--- config.mk ---
export PLATFORM = ihp-sg13g2
export DESIGN_NAME = fetch_sequencer
export DESIGN_NICKNAME = d
export VERILOG_FILES = /design/src/rtl/fetch_sequencer.sv
export SDC_FILE = /design/constraint.sdc
export NUM_CORES = 1
export LEC_CHECK = 0
export ABC_AREA = 1
export BUFFER_PORTS_ARGS = -buffer_cell sg13g2_buf_2
export CAP_MARGIN = 20
export CORE_UTILIZATION = 30
export DETAILED_ROUTE_END_ITERATION = 7
export PLACE_DENSITY = 0.67
export SLEW_MARGIN = 20
export SYNTH_ARGS = -nofsm -noshare
export SYNTH_HDL_FRONTEND = slang
export SYNTH_SLANG_ARGS = --single-unit
--- constraint.sdc ---
create_clock -name Clk -period 0.8 [get_ports Clk]
set_input_delay 0.04 -clock Clk [delete_from_list [all_inputs] [get_ports Clk]]
set_output_delay 0.04 -clock Clk [all_outputs]
set_load 0.02 [all_outputs]
--- src/rtl/fetch_sequencer.sv ---
// fetch_sequencer: multi-word instruction fetch FSM feeding a valid/ready instruction register.
// Optional FETCH_INSTR_COUNT_EN adds a 16-bit issued-instruction counter output (instr_count).
`default_nettype none
`timescale 1ns/1ps

module fetch_sequencer #(
  parameter int          DataWidth   = 16,
  parameter int          AddrWidth   = 8,
  parameter int          WordSize    = 1,
  parameter int unsigned ResetVector = 0
) (
  input  logic                          Clk,
  input  logic                          Reset,
  input  logic                          Halt,
  output logic [AddrWidth-1:0]          mem_addr,
  output logic                          mem_rd,
  input  logic [DataWidth-1:0]          mem_data,
  output logic [DataWidth*WordSize-1:0] ir,
  output logic                          ir_valid,
  input  logic                          ir_ready,
  input  logic                          pc_ld,
  input  logic [AddrWidth-1:0]          pc_ld_addr,
  output logic [AddrWidth-1:0]          pc_out,
  output logic                          halted
`ifdef FETCH_INSTR_COUNT_EN
  ,
  output logic [15:0]                   instr_count
`endif
);

  localparam int                   IdxW       = (WordSize > 1) ? $clog2(WordSize) : 1;
  localparam logic [AddrWidth-1:0] c_RESET_PC = AddrWidth'(ResetVector);
  localparam logic [IdxW-1:0]      c_LAST_IDX = IdxW'(WordSize - 1);

  typedef enum logic [2:0] {
    S_Reset,
    S_FetchPCtoMEM,
    S_FetchMEMtoIR,
    S_Issue,
    S_Halt
  } state_t;

  state_t                          r_state;
  state_t                          w_next;
  logic [AddrWidth-1:0]            r_pc;
  logic [DataWidth*WordSize-1:0]   r_ir;
  logic [IdxW-1:0]                 r_word_idx;
  logic                            w_handshake;
  logic                            w_pc_load;

  assign w_handshake = (r_state == S_Issue) && ir_ready;
  // PC load is only legal when no fetch is in flight: at issue or while parked.
  assign w_pc_load   = pc_ld && (w_handshake || (r_state == S_Halt));

  always_ff @(posedge Clk) begin
    if (Reset) begin
      r_state <= S_Reset;
    end else begin
      r_state <= w_next;
    end
  end

  always_comb begin
    w_next   = r_state;
    mem_rd   = 1'b0;
    ir_valid = 1'b0;
    halted   = 1'b0;
    case (r_state)
      S_Reset:        w_next = S_FetchPCtoMEM;
      S_FetchPCtoMEM: begin
        mem_rd = 1'b1;
        w_next = S_FetchMEMtoIR;
      end
      S_FetchMEMtoIR: w_next = (r_word_idx == c_LAST_IDX) ? S_Issue : S_FetchPCtoMEM;
      S_Issue: begin
        ir_valid = 1'b1;
        if (ir_ready) begin
          w_next = Halt ? S_Halt : S_FetchPCtoMEM;
        end
      end
      S_Halt: begin
        halted = 1'b1;
        if (!Halt) begin
          w_next = S_FetchPCtoMEM;
        end
      end
      default:        w_next = S_Reset;
    endcase
  end

  always_ff @(posedge Clk) begin
    if (Reset) begin
      r_pc       <= c_RESET_PC;
      r_ir       <= '0;
      r_word_idx <= '0;
    end else begin
      if (r_state == S_FetchMEMtoIR) begin
        for (int k = 0; k < WordSize; k++) begin
          if (r_word_idx == IdxW'(k)) begin
            r_ir[k*DataWidth +: DataWidth] <= mem_data;
          end
        end
        r_pc       <= r_pc + 1'b1;
        r_word_idx <= (r_word_idx == c_LAST_IDX) ? '0 : r_word_idx + 1'b1;
      end else if (w_pc_load) begin
        r_pc <= pc_ld_addr;
      end
    end
  end

`ifdef FETCH_INSTR_COUNT_EN
  logic [15:0] r_instr_count;

  always_ff @(posedge Clk) begin
    if (Reset) begin
      r_instr_count <= '0;
    end else if (w_handshake) begin
      r_instr_count <= r_instr_count + 16'd1;
    end
  end

  assign instr_count = r_instr_count;
`endif

  assign mem_addr = r_pc;
  assign pc_out   = r_pc;
  assign ir       = r_ir;

endmodule

`default_nettype wire

==> impl_metrics.json, run 1 <==
{
  "status": "complete, but fails checks",
  "violations": "negative setup slack",
  "grt_pass1_vias": 1492,
  "crit_start": "r_state[0]$_SDFFE_PP0P_",
  "num_tap_cells": 0,
  "fp.dieH_um": 127.9,
  "syn_to_final_growth_pct": 68.09,
  "gp_congestion": 0.4938,
  "yosysTopAreaCell": "dfrbpq_1",
  "p_leak_uw": 0.2880,
  "syn_inst": 180,
  "cp_top_family": "simple AND/OR/NAND/NOR gates",
  "cts_tree": "built",
  "gr-total-overflow": 0,
  "critical_path_class": "flop to flop",
  "grt_max_degree": 9,
  "die_x_um": 127.9,
  "whs_path_depth": 3,
  "fin_skew_ns": 0.004958,
  "drive_gt1_share_pct": 36.45,
  "start_util_pct": 30.95,
  "p_per_area_nw_per_um2": 753.3,
  "cp_num_buf_inv": 2,
  "antennaDiodeCount": 0,
  "r2r_slack_ns": -0.16,
  "end_kind": "flop",
  "coreArea_um2": 8361,
  "hold_path_end": "ir[10]$_SDFFE_PP0P_",
  "fp.dieArea_um2": 16350,
  "seq_area_frac_synth_pct": 51.12,
  "wl_metal4_um": 79,
  "setup_slack_ns": -0.1625,
  "yosysTopAreaCellShare_pct": 51.12,
  "synth.distinct_cells": 22,
  "vias": 1500,
  "wl_per_cell_um": 19.36,
  "clk_path_buf_depth": 2,
  "finalSetupViolCount": 30,
  "drv_cap": 0,
  "postSynthRegisterBits": 27,
  "ctsHtreeMaxLevel": 2,
  "fillers": 475,
  "cts_buffers": 5,
  "cp_max_fo": 4,
  "min_period_ns": 0.9625,
  "rows": 24,
  "peakVddDrop_mv": 6.773,
  "start_kind": "flop",
  "crit_arrival_ns": 1.05,
  "required_ns": 0.89,
  "numClockSinks": 27,
  "max-slew-margin-rel_pct": 92.82,
  "syn-cell-area_um2": 2587,
  "routed.top_layer": "Metal4",
  "place_area_um2": 3500,
  "synth_area_leaders": "dfrbpq_1 (51%), a21oi_1 (10%), o21ai_1 (7.4%), inv_1 (6.1%), nand2_1 (5.6%)",
  "cp_slowest_cell": "dfrbpq_2",
  "hpwl_mm": 4.659,
  "grt_use_total_pct": 5.138,
  "period_share_pct": 120.3,
  "final_area_um2": 4349,
  "grt_pass1_wl_mm": 9.280,
  "tightestPinTransition_ns": 0.1801,
  "route.detailed.drc": 0,
  "synth_warnings": 1,
  "r2r-end": "mem_addr[3]$_SDFFE_PP0P_",
  "clockRootBuffer": "buf_4",
  "pin_count": 64,
  "nets": 349,
  "cpMostUsedCell": "nor2_2",
  "clk_latency_ns": 0.20,
  "path_clk_slew_ns": 0.05,
  "antenna_found_initial": 0,
  "grt_setup_unrepaired": "true",
  "cp_cell_sequence": "inv_4 > nor2_2 > nand3_1 > buf_1 > a21oi_2 > nor2_2 > o21ai_1 > nor2_1",
  "holdCritStartpoint": "mem_data[10]",
  "vias_per_cell": 4.673,
  "r2r-start": "r_state[0]$_SDFFE_PP0P_",
  "hp-class": "input pin to flop",
  "portBuffers": 63,
  "multi_input_area_um2": 1022,
  "register_area_um2": 1334,
  "wl_metal3_mm": 2.380,
  "max_stage_delay_ns": 0.22,
  "fmax_mhz": 1039,
  "drt_iter0_markers": 51,
  "wl_mm": 6.215,
  "drv_slew": 0,
  "hold_viol_final": 0,
  "r2r_cells": 8,
  "syn_area_per_cell_um2": 14.37,
  "wl_metal2_mm": 3.755,
  "fin_util_pct": 52.02,
  "first_pass_iters": 4,
  "drv_fanout": 0,
  "antenna_left": 0
}
sequential cells by signal, indices dropped and copies added (netlist names):
name and flops:
ir 16, mem_addr 8, r_state 3
cell type report:
cell class | count | area share, %
Timing Repair Buffer | 121 | 34.67
Sequential cell | 27 | 30.66
Multi-Input combinational cell | 107 | 23.49
Inverter | 31 | 4.547
Tie cell | 27 | 4.506
Clock buffer | 7 | 2.003
Clock inverter | 1 | 0.1252
per-stage QoR:
step           hold slack [ns]  TNS (ns)  power [µW]  setup WS (ns)  cells
6_report              0.008804    -2.703        3276        -0.1625    321
5_1_grt               0.001385    -4.204        3412        -0.2131    321
4_1_cts             0.00005392    -1.813        3270        -0.1209    316
3_5_place_dp            0.2084    -2.292        2507        -0.1239    288
3_3_place_gp            0.2050    -2.097        2502        -0.1134    288
2_1_floorplan          0.09268   -0.5680        2302        -0.1383    206
per-layer routing:
metal | vias to the layer above | track usage (%)
Metal1 | 849 | -
Metal2 | 637 | 13.80
Metal3 | 14 | 7.511
Metal4 | 0 | 0
Metal5 | - | 0
cell usage in the layout (no fill, tap or decap):
| cell type | Yosys | layout |
|---|---|---|
| buf_2 | 2 | 64 |
| buf_1 | 10 | 32 |
| tiehi | 1 | 27 |
| inv_1 | 29 | 26 |
| a21oi_1 | 29 | 24 |
| o21ai_1 | 21 | 21 |
| dfrbpq_1 | 27 | 21 |
| nand2_1 | 20 | 15 |
| dlygate4sd3_1 | 0 | 14 |
| nand2_2 | 3 | 8 |
| nor2_1 | 12 | 8 |
| buf_16 | 0 | 8 |
| nor2_2 | 3 | 7 |
| nand3_1 | 7 | 7 |
| dfrbpq_2 | 0 | 6 |
| a21oi_2 | 0 | 5 |
| buf_4 | 0 | 5 |
| buf_8 | 2 | 5 |
| inv_2 | 2 | 3 |
| nor3_2 | 1 | 3 |
| nand2b_1 | 3 | 3 |
| inv_4 | 0 | 2 |
| nor2b_1 | 2 | 2 |
| nand4_1 | 1 | 1 |
| a221oi_1 | 1 | 1 |
| inv_8 | 0 | 1 |
| nand3b_1 | 1 | 1 |
| xnor2_1 | 1 | 1 |
what timing repair did:
action / CTS / global route
pin swaps: 13 / 12
setup buffers: 9 / 4
hold buffers: 13 / 1
hold endpoints to repair: 13 / 1
endpoints found under the setup margin: 30 / 30
gates resized for setup: 42 / 7
cell usage after synthesis:
| cell type | n |
|---|---|
| a221oi_1 | 1 |
| inv_2 | 2 |
| nand2b_1 | 3 |
| tiehi | 1 |
| nor3_1 | 2 |
| nor3_2 | 1 |
| nand4_1 | 1 |
| nor2_1 | 12 |
| a21oi_1 | 29 |
| nor2b_1 | 2 |
| inv_1 | 29 |
| nor2_2 | 3 |
| buf_1 | 10 |
| xnor2_1 | 1 |
| nand2_2 | 3 |
| o21ai_1 | 21 |
| buf_8 | 2 |
| nand3_1 | 7 |
| dfrbpq_1 | 27 |
| nand2_1 | 20 |
| buf_2 | 2 |
| nand3b_1 | 1 |
where the power goes:
part / switching, µW / total [µW] / internal [µW]
Clock: 297 / 561 / 263
Combinational: 333 / 719 / 386
Sequential: 37.3 / 2000 / 1960
Total: 668 / 3280 / 2610
worst max path at each step:
stage / to / slack [ns] / depth (start not counted)
2_1_floorplan: mem_addr[7]$_SDFFE_PP0P_ / -0.14 / 7
3_3_place_gp: mem_addr[3]$_SDFFE_PP0P_ / -0.11 / 8
3_5_place_dp: ir[6]$_SDFFE_PP0P_ / -0.12 / 7
5_1_grt: mem_addr[3]$_SDFFE_PP0P_ / -0.21 / 8
6_report: mem_addr[3]$_SDFFE_PP0P_ / -0.16 / 8
4_1_cts: ir_valid / -0.12 / 8
worst min-delay path, cell delays in order:
cell	delay [ns]
buf_2	0.06
inv_1	0.03
a21oi_1	0.05
cells by family (layout without fill, tap and decap cells):
logic type / Yosys count / after routing / share of synthesized area, %
buf+inv: 45 / 160 / 11.99
flops: 27 / 27 / 51.12
simple gates: 55 / 55 / 17.95
other cells: 1 / 27 / 0.2805
compound gates: 51 / 51 / 18.09
xor+xnor: 1 / 1 / 0.5610
(Power assumes the default switching activity.)
==> run 2, diff against run 1 <==
--- a/config.mk
+++ b/config.mk
@@ -6,11 +6,12 @@
 export NUM_CORES = 1
 export LEC_CHECK = 0
 export ABC_AREA = 1
+export ABC_CLOCK_PERIOD_IN_PS = 800
 export BUFFER_PORTS_ARGS = -buffer_cell sg13g2_buf_2
 export CAP_MARGIN = 20
 export CORE_UTILIZATION = 30
 export DETAILED_ROUTE_END_ITERATION = 7
-export PLACE_DENSITY = 0.67
+export PLACE_DENSITY = 0.63
 export SLEW_MARGIN = 20
 export SYNTH_ARGS = -nofsm -noshare
 export SYNTH_HDL_FRONTEND = slang
==> impl_metrics.json, run 2 (synthesized netlist as in run 1, its figures left out) <==
{
  "fin_util_pct": 48.44,
  "drv_slew": 0,
  "path_clk_slew_ns": 0.05,
  "largest_reg_flops": 16,
  "grt_setup_unrepaired": "true",
  "hp-class": "input pin to flop",
  "hold_viol_final": 0,
  "rows": 24,
  "cts_tree": "built",
  "r2r_cells": 8,
  "max-slew-margin-rel_pct": 92.47,
  "holdWs_ns": 0.01093,
  "grt_max_degree": 9,
  "power_uw": 3141,
  "min_period_ns": 0.9678,
  "coreArea_um2": 8361,
  "nets": 347,
  "antennaDiodeCount": 0,
  "r2r-start": "r_state[0]$_SDFFE_PP0P_",
  "end_kind": "flop",
  "drv_fanout": 0,
  "wl_mm": 6.235,
  "grt_use_total_pct": 5.265,
  "num_tap_cells": 0,
  "first_pass_iters": 3,
  "drive_gt1_share_pct": 35.11,
  "drt_iter0_markers": 47,
  "antenna_left": 0,
  "antenna_found_initial": 0,
  "gp_congestion": 0.5323,
  "vias": 1502,
  "ctsHtreeMaxLevel": 2,
  "setup_slack_ns": -0.1678,
  "vias_per_cell": 4.708,
  "period_share_pct": 121.0,
  "drv_cap": 0,
  "crit_arrival_ns": 1.05,
  "most-common-layout-cells": "buf_2 (69), buf_1 (29), tiehi (27)",
  "final_area_um2": 4050,
  "hold_path_end": "ir[14]$_SDFFE_PP0P_",
  "layout_commonest_cell": "buf_2",
  "p_leak_uw": 0.2931,
  "portBuffers": 63,
  "die_x_um": 127.9,
  "gr-total-overflow": 0,
  "syn_to_final_growth_pct": 56.52,
  "p_per_area_nw_per_um2": 775.6,
  "start_kind": "flop",
  "r2r-end": "mem_addr[2]$_SDFFE_PP0P_",
  "pin_count": 64,
  "place_area_um2": 3524,
  "numClockSinks": 27,
  "clk_latency_ns": 0.19,
  "hpwl_mm": 4.901,
  "grt_pass1_vias": 1526,
  "fmax_mhz": 1033,
  "violations": "negative setup slack",
  "route.detailed.drc": 0,
  "whs_path_depth": 3,
  "status": "complete, but fails checks",
  "fp.dieArea_um2": 16350,
  "clockRootBuffer": "buf_4",
  "finalSetupViolCount": 29,
  "setup_tns_ns": -2.740,
  "fp.dieH_um": 127.9,
  "peakVddDrop_mv": 7.968,
  "grt_pass1_wl_mm": 9.424,
  "start_util_pct": 30.95,
  "fin_skew_ns": 0.001689,
  "required_ns": 0.88,
  "cp_max_fo": 8,
  "wl_per_cell_um": 19.55,
  "holdCritStartpoint": "mem_data[14]",
  "tightestPinTransition_ns": 0.1889,
  "r2r_slack_ns": -0.17,
  "critical_path_class": "flop to flop",
  "clk_path_buf_depth": 2,
  "cts_buffers": 5
}
-- run 2: cell count changes in the layout (fill, tap and decap cells not counted), moves of 2 or more --
cell / previous run / this run
buf_4: 5 / 7
buf_1: 32 / 29
nor2_2: 7 / 5
a21oi_2: 5 / 3
nor2_1: 8 / 10
buf_8: 5 / 7
buf_2: 64 / 69
a21oi_1: 24 / 26
buf_16: 8 / 0
-- run 2: timing repair --
item | 4_1_cts | 5_1_grt
pin swaps | 4 | 3
setup buffers | 3 | 4
setup endpoints to repair | 30 | 30
hold endpoints to repair | 11 | 3
gates resized for setup | 11 | 18
hold buffers | 11 | 3
-- run 2: where the power goes --
| group | switching, µW | total, µW | internal, µW |
|---|---|---|---|
| Combinational | 304 | 585 | 281 |
| Sequential | 36.5 | 2000 | 1960 |
| Clock | 297 | 561 | 263 |
-- run 2: layout make-up --
| cell class | count | area (µm²) |
|---|---|---|
| clock buffers | 7 | 87.09 |
| clock inverters | 1 | 5.443 |
| fillers | 519 | 4311 |
| inverters | 31 | 190.5 |
| multi-input cells | 107 | 992.5 |
| flip-flops and latches | 27 | 1334 |
| tie cells | 27 | 196.0 |
| repair buffers | 119 | 1245 |
-- run 2: critical path: stages (launching register included) --
cell	delay (ns)
dfrbpq_2	0.21
inv_4	0.03
nor2_2	0.06
nand3_1	0.14
nand2_1	0.08
nand2_2	0.07
nand2_2	0.10
nand3_1	0.09
nor2b_1	0.09
-- run 2: worst max-delay path by stage --
| stage | end | from | cells after the start | slack, ns |
|---|---|---|---|---|
| 5_1_grt | mem_addr[4]$_SDFFE_PP0P_ | r_state[0]$_SDFFE_PP0P_ | 9 | -0.25 |
| 3_3_place_gp | mem_addr[2]$_SDFFE_PP0P_ | r_state[0]$_SDFFE_PP0P_ | 8 | -0.11 |
| 3_5_place_dp | mem_addr[2]$_SDFFE_PP0P_ | r_state[0]$_SDFFE_PP0P_ | 8 | -0.15 |
| 6_report | mem_addr[2]$_SDFFE_PP0P_ | r_state[0]$_SDFFE_PP0P_ | 8 | -0.17 |
| 2_1_floorplan | mem_addr[7]$_SDFFE_PP0P_ | mem_addr[0]$_SDFFE_PP0P_ | 7 | -0.14 |
| 4_1_cts | mem_addr[2]$_SDFFE_PP0P_ | r_state[0]$_SDFFE_PP0P_ | 8 | -0.15 |
-- run 2: metal layers --
| layer | GRT usage (%) | routed length, µm | up-vias |
|---|---|---|---|
| Metal3 | 8.511 | 2702 | 8 |
| Metal5 | 0 | 0 | - |
| Metal4 | 0 | 21 | 0 |
| Metal1 | - | - | 842 |
| Metal2 | 13.07 | 3511 | 652 |
-- run 2: through the flow --
stage / std cells / setup slack [ns]
after CTS: 312 / -0.1522
after global placement: 291 / -0.1118
final: 319 / -0.1678
after floorplan: 206 / -0.1383
after detailed placement: 291 / -0.1523
after global routing: 319 / -0.2492
==> run 3, diff against run 2 <==
--- a/config.mk
+++ b/config.mk
@@ -12,6 +12,7 @@
 export CORE_UTILIZATION = 30
 export DETAILED_ROUTE_END_ITERATION = 7
 export PLACE_DENSITY = 0.63
+export SETUP_SLACK_MARGIN = 0.3
 export SLEW_MARGIN = 20
 export SYNTH_ARGS = -nofsm -noshare
 export SYNTH_HDL_FRONTEND = slang
==> impl_metrics.json, run 3 (synthesized netlist as in run 1, its figures left out) <==
{
  "setup_slack_ns": -0.1364,
  "grt_setup_unrepaired": "true",
  "start_kind": "flop",
  "peakVddDrop_mv": 10.99,
  "coreArea_um2": 8361,
  "path_clk_slew_ns": 0.05,
  "syn_to_final_growth_pct": 91.16,
  "gp_congestion": 0.5203,
  "start_util_pct": 30.95,
  "fp.dieArea_um2": 16350,
  "die_x_um": 127.9,
  "grt_pass1_vias": 1485,
  "max_stage_delay_ns": 0.21,
  "hold_viol_final": 0,
  "critical_path_class": "flop to flop",
  "first_pass_iters": 4,
  "p_per_area_nw_per_um2": 709.1,
  "power_uw": 3507,
  "grt_pass1_wl_mm": 9.540,
  "pin_count": 64,
  "route.detailed.drc": 0,
  "vias_per_cell": 4.682,
  "cp_max_fo": 4,
  "nets": 346,
  "cp_slowest_cell": "dfrbpq_2",
  "period_share_pct": 117.1,
  "wl_mm": 6.399,
  "fmax_mhz": 1068,
  "clockRootBuffer": "buf_4",
  "fp.dieH_um": 127.9,
  "vias": 1489,
  "setup_tns_ns": -2.517,
  "hp-class": "input pin to flop",
  "antenna_left": 0,
  "clk_path_buf_depth": 2,
  "fin_util_pct": 59.16,
  "portBuffers": 63,
  "cp_cell_sequence": "inv_4 > nor2_2 > buf_1 > buf_1 > buf_1 > nand2_2 > inv_4 > a21oi_1 > a221oi_1",
  "holdWs_ns": 0.01531,
  "min_period_ns": 0.9364,
  "cts_buffers": 5,
  "max-slew-margin-rel_pct": 92.46,
  "fin_skew_ns": 0.002482,
  "rows": 24,
  "drt_iter0_markers": 54,
  "crit_arrival_ns": 0.99,
  "antenna_found_initial": 0,
  "antennaDiodeCount": 0,
  "drv_slew": 0,
  "status": "complete, but fails checks",
  "tightestPinTransition_ns": 0.1892,
  "violations": "negative setup slack",
  "most-common-layout-cells": "buf_2 (33), buf_8 (33), buf_1 (32)",
  "grt_use_total_pct": 5.424,
  "drive_gt1_share_pct": 47.48,
  "finalSetupViolCount": 30,
  "largest_reg_flops": 16,
  "p_leak_uw": 0.2726,
  "drv_cap": 0,
  "hpwl_mm": 4.701,
  "gr-total-overflow": 0,
  "end_kind": "flop",
  "grt_max_degree": 9,
  "ctsHtreeMaxLevel": 2,
  "clk_latency_ns": 0.19,
  "cts_tree": "built",
  "drv_fanout": 0,
  "num_tap_cells": 0,
  "wl_per_cell_um": 20.12,
  "cpMostUsedCell": "buf_1",
  "numClockSinks": 27,
  "required_ns": 0.86
}
[run 3: metal layers]
layer / up-vias / wire (µm) / track usage (%) / share of wire [%]
Metal2: 633 / 3682 / 13.31 / 58
Metal5: - / 0 / 0 / 0
Metal1: 840 / - / - / -
Metal4: 0 / 84 / 0 / 1.3
Metal3: 16 / 2632 / 8.889 / 41
[run 3: worst max-delay path, delay by kind of cell, from the launching register on]
kind            cells  cell delay [ns]
flops               1             0.21
compound gates      2             0.21
buf+inv             5             0.27
simple gates        2             0.11
[run 3: area by class of cell]
class / instances / area [µm²]
Timing Repair Buffer: 118 / 2027
Inverter: 31 / 186.9
Fill cell: 442 / 3415
Multi-Input combinational cell: 107 / 1078
Sequential cell: 27 / 1366
Tie cell: 27 / 196.0
Clock buffer: 7 / 87.09
Clock inverter: 1 / 5.443
[run 3: worst paths after layout]
kind                                 from                 endpoint  slack, ns  cells after the start
setup / recovery  r_state[0]$_SDFFE_PP0P_  r_state[0]$_SDFFE_PP0P_      -0.14                      9
hold / removal               mem_data[10]      ir[10]$_SDFFE_PP0P_       0.02                      3
setup reg to reg  r_state[0]$_SDFFE_PP0P_  r_state[0]$_SDFFE_PP0P_      -0.14                      9
hold reg to reg       ir[11]$_SDFFE_PP0P_      ir[11]$_SDFFE_PP0P_       0.35                      2
[run 3: power breakdown]
group / internal [µW] / switching [µW] / total [µW]
registers: 1980 / 57.3 / 2030
clock network: 263 / 290 / 553
logic: 565 / 354 / 919
total: 2810 / 702 / 3510
[run 3: repair_timing]
action	4_1_cts	5_1_grt
endpoints found under the hold margin	3	3
setup buffers	9	5
pin swaps	7	5
hold buffers	3	3
cloned	0	0
endpoints found under the setup margin	62	62
gates resized for setup	78	15
[run 3: through the flow]
stage / instance area [µm²] / instances / setup WS, ns
3_3_place_gp: 3674 / 290 / -0.09142
3_5_place_dp: 3674 / 290 / -0.1129
6_report: 4946 / 318 / -0.1364
2_1_floorplan: 2977 / 206 / -0.1383
4_1_cts: 4727 / 310 / -0.1146
5_1_grt: 4946 / 318 / -0.2047
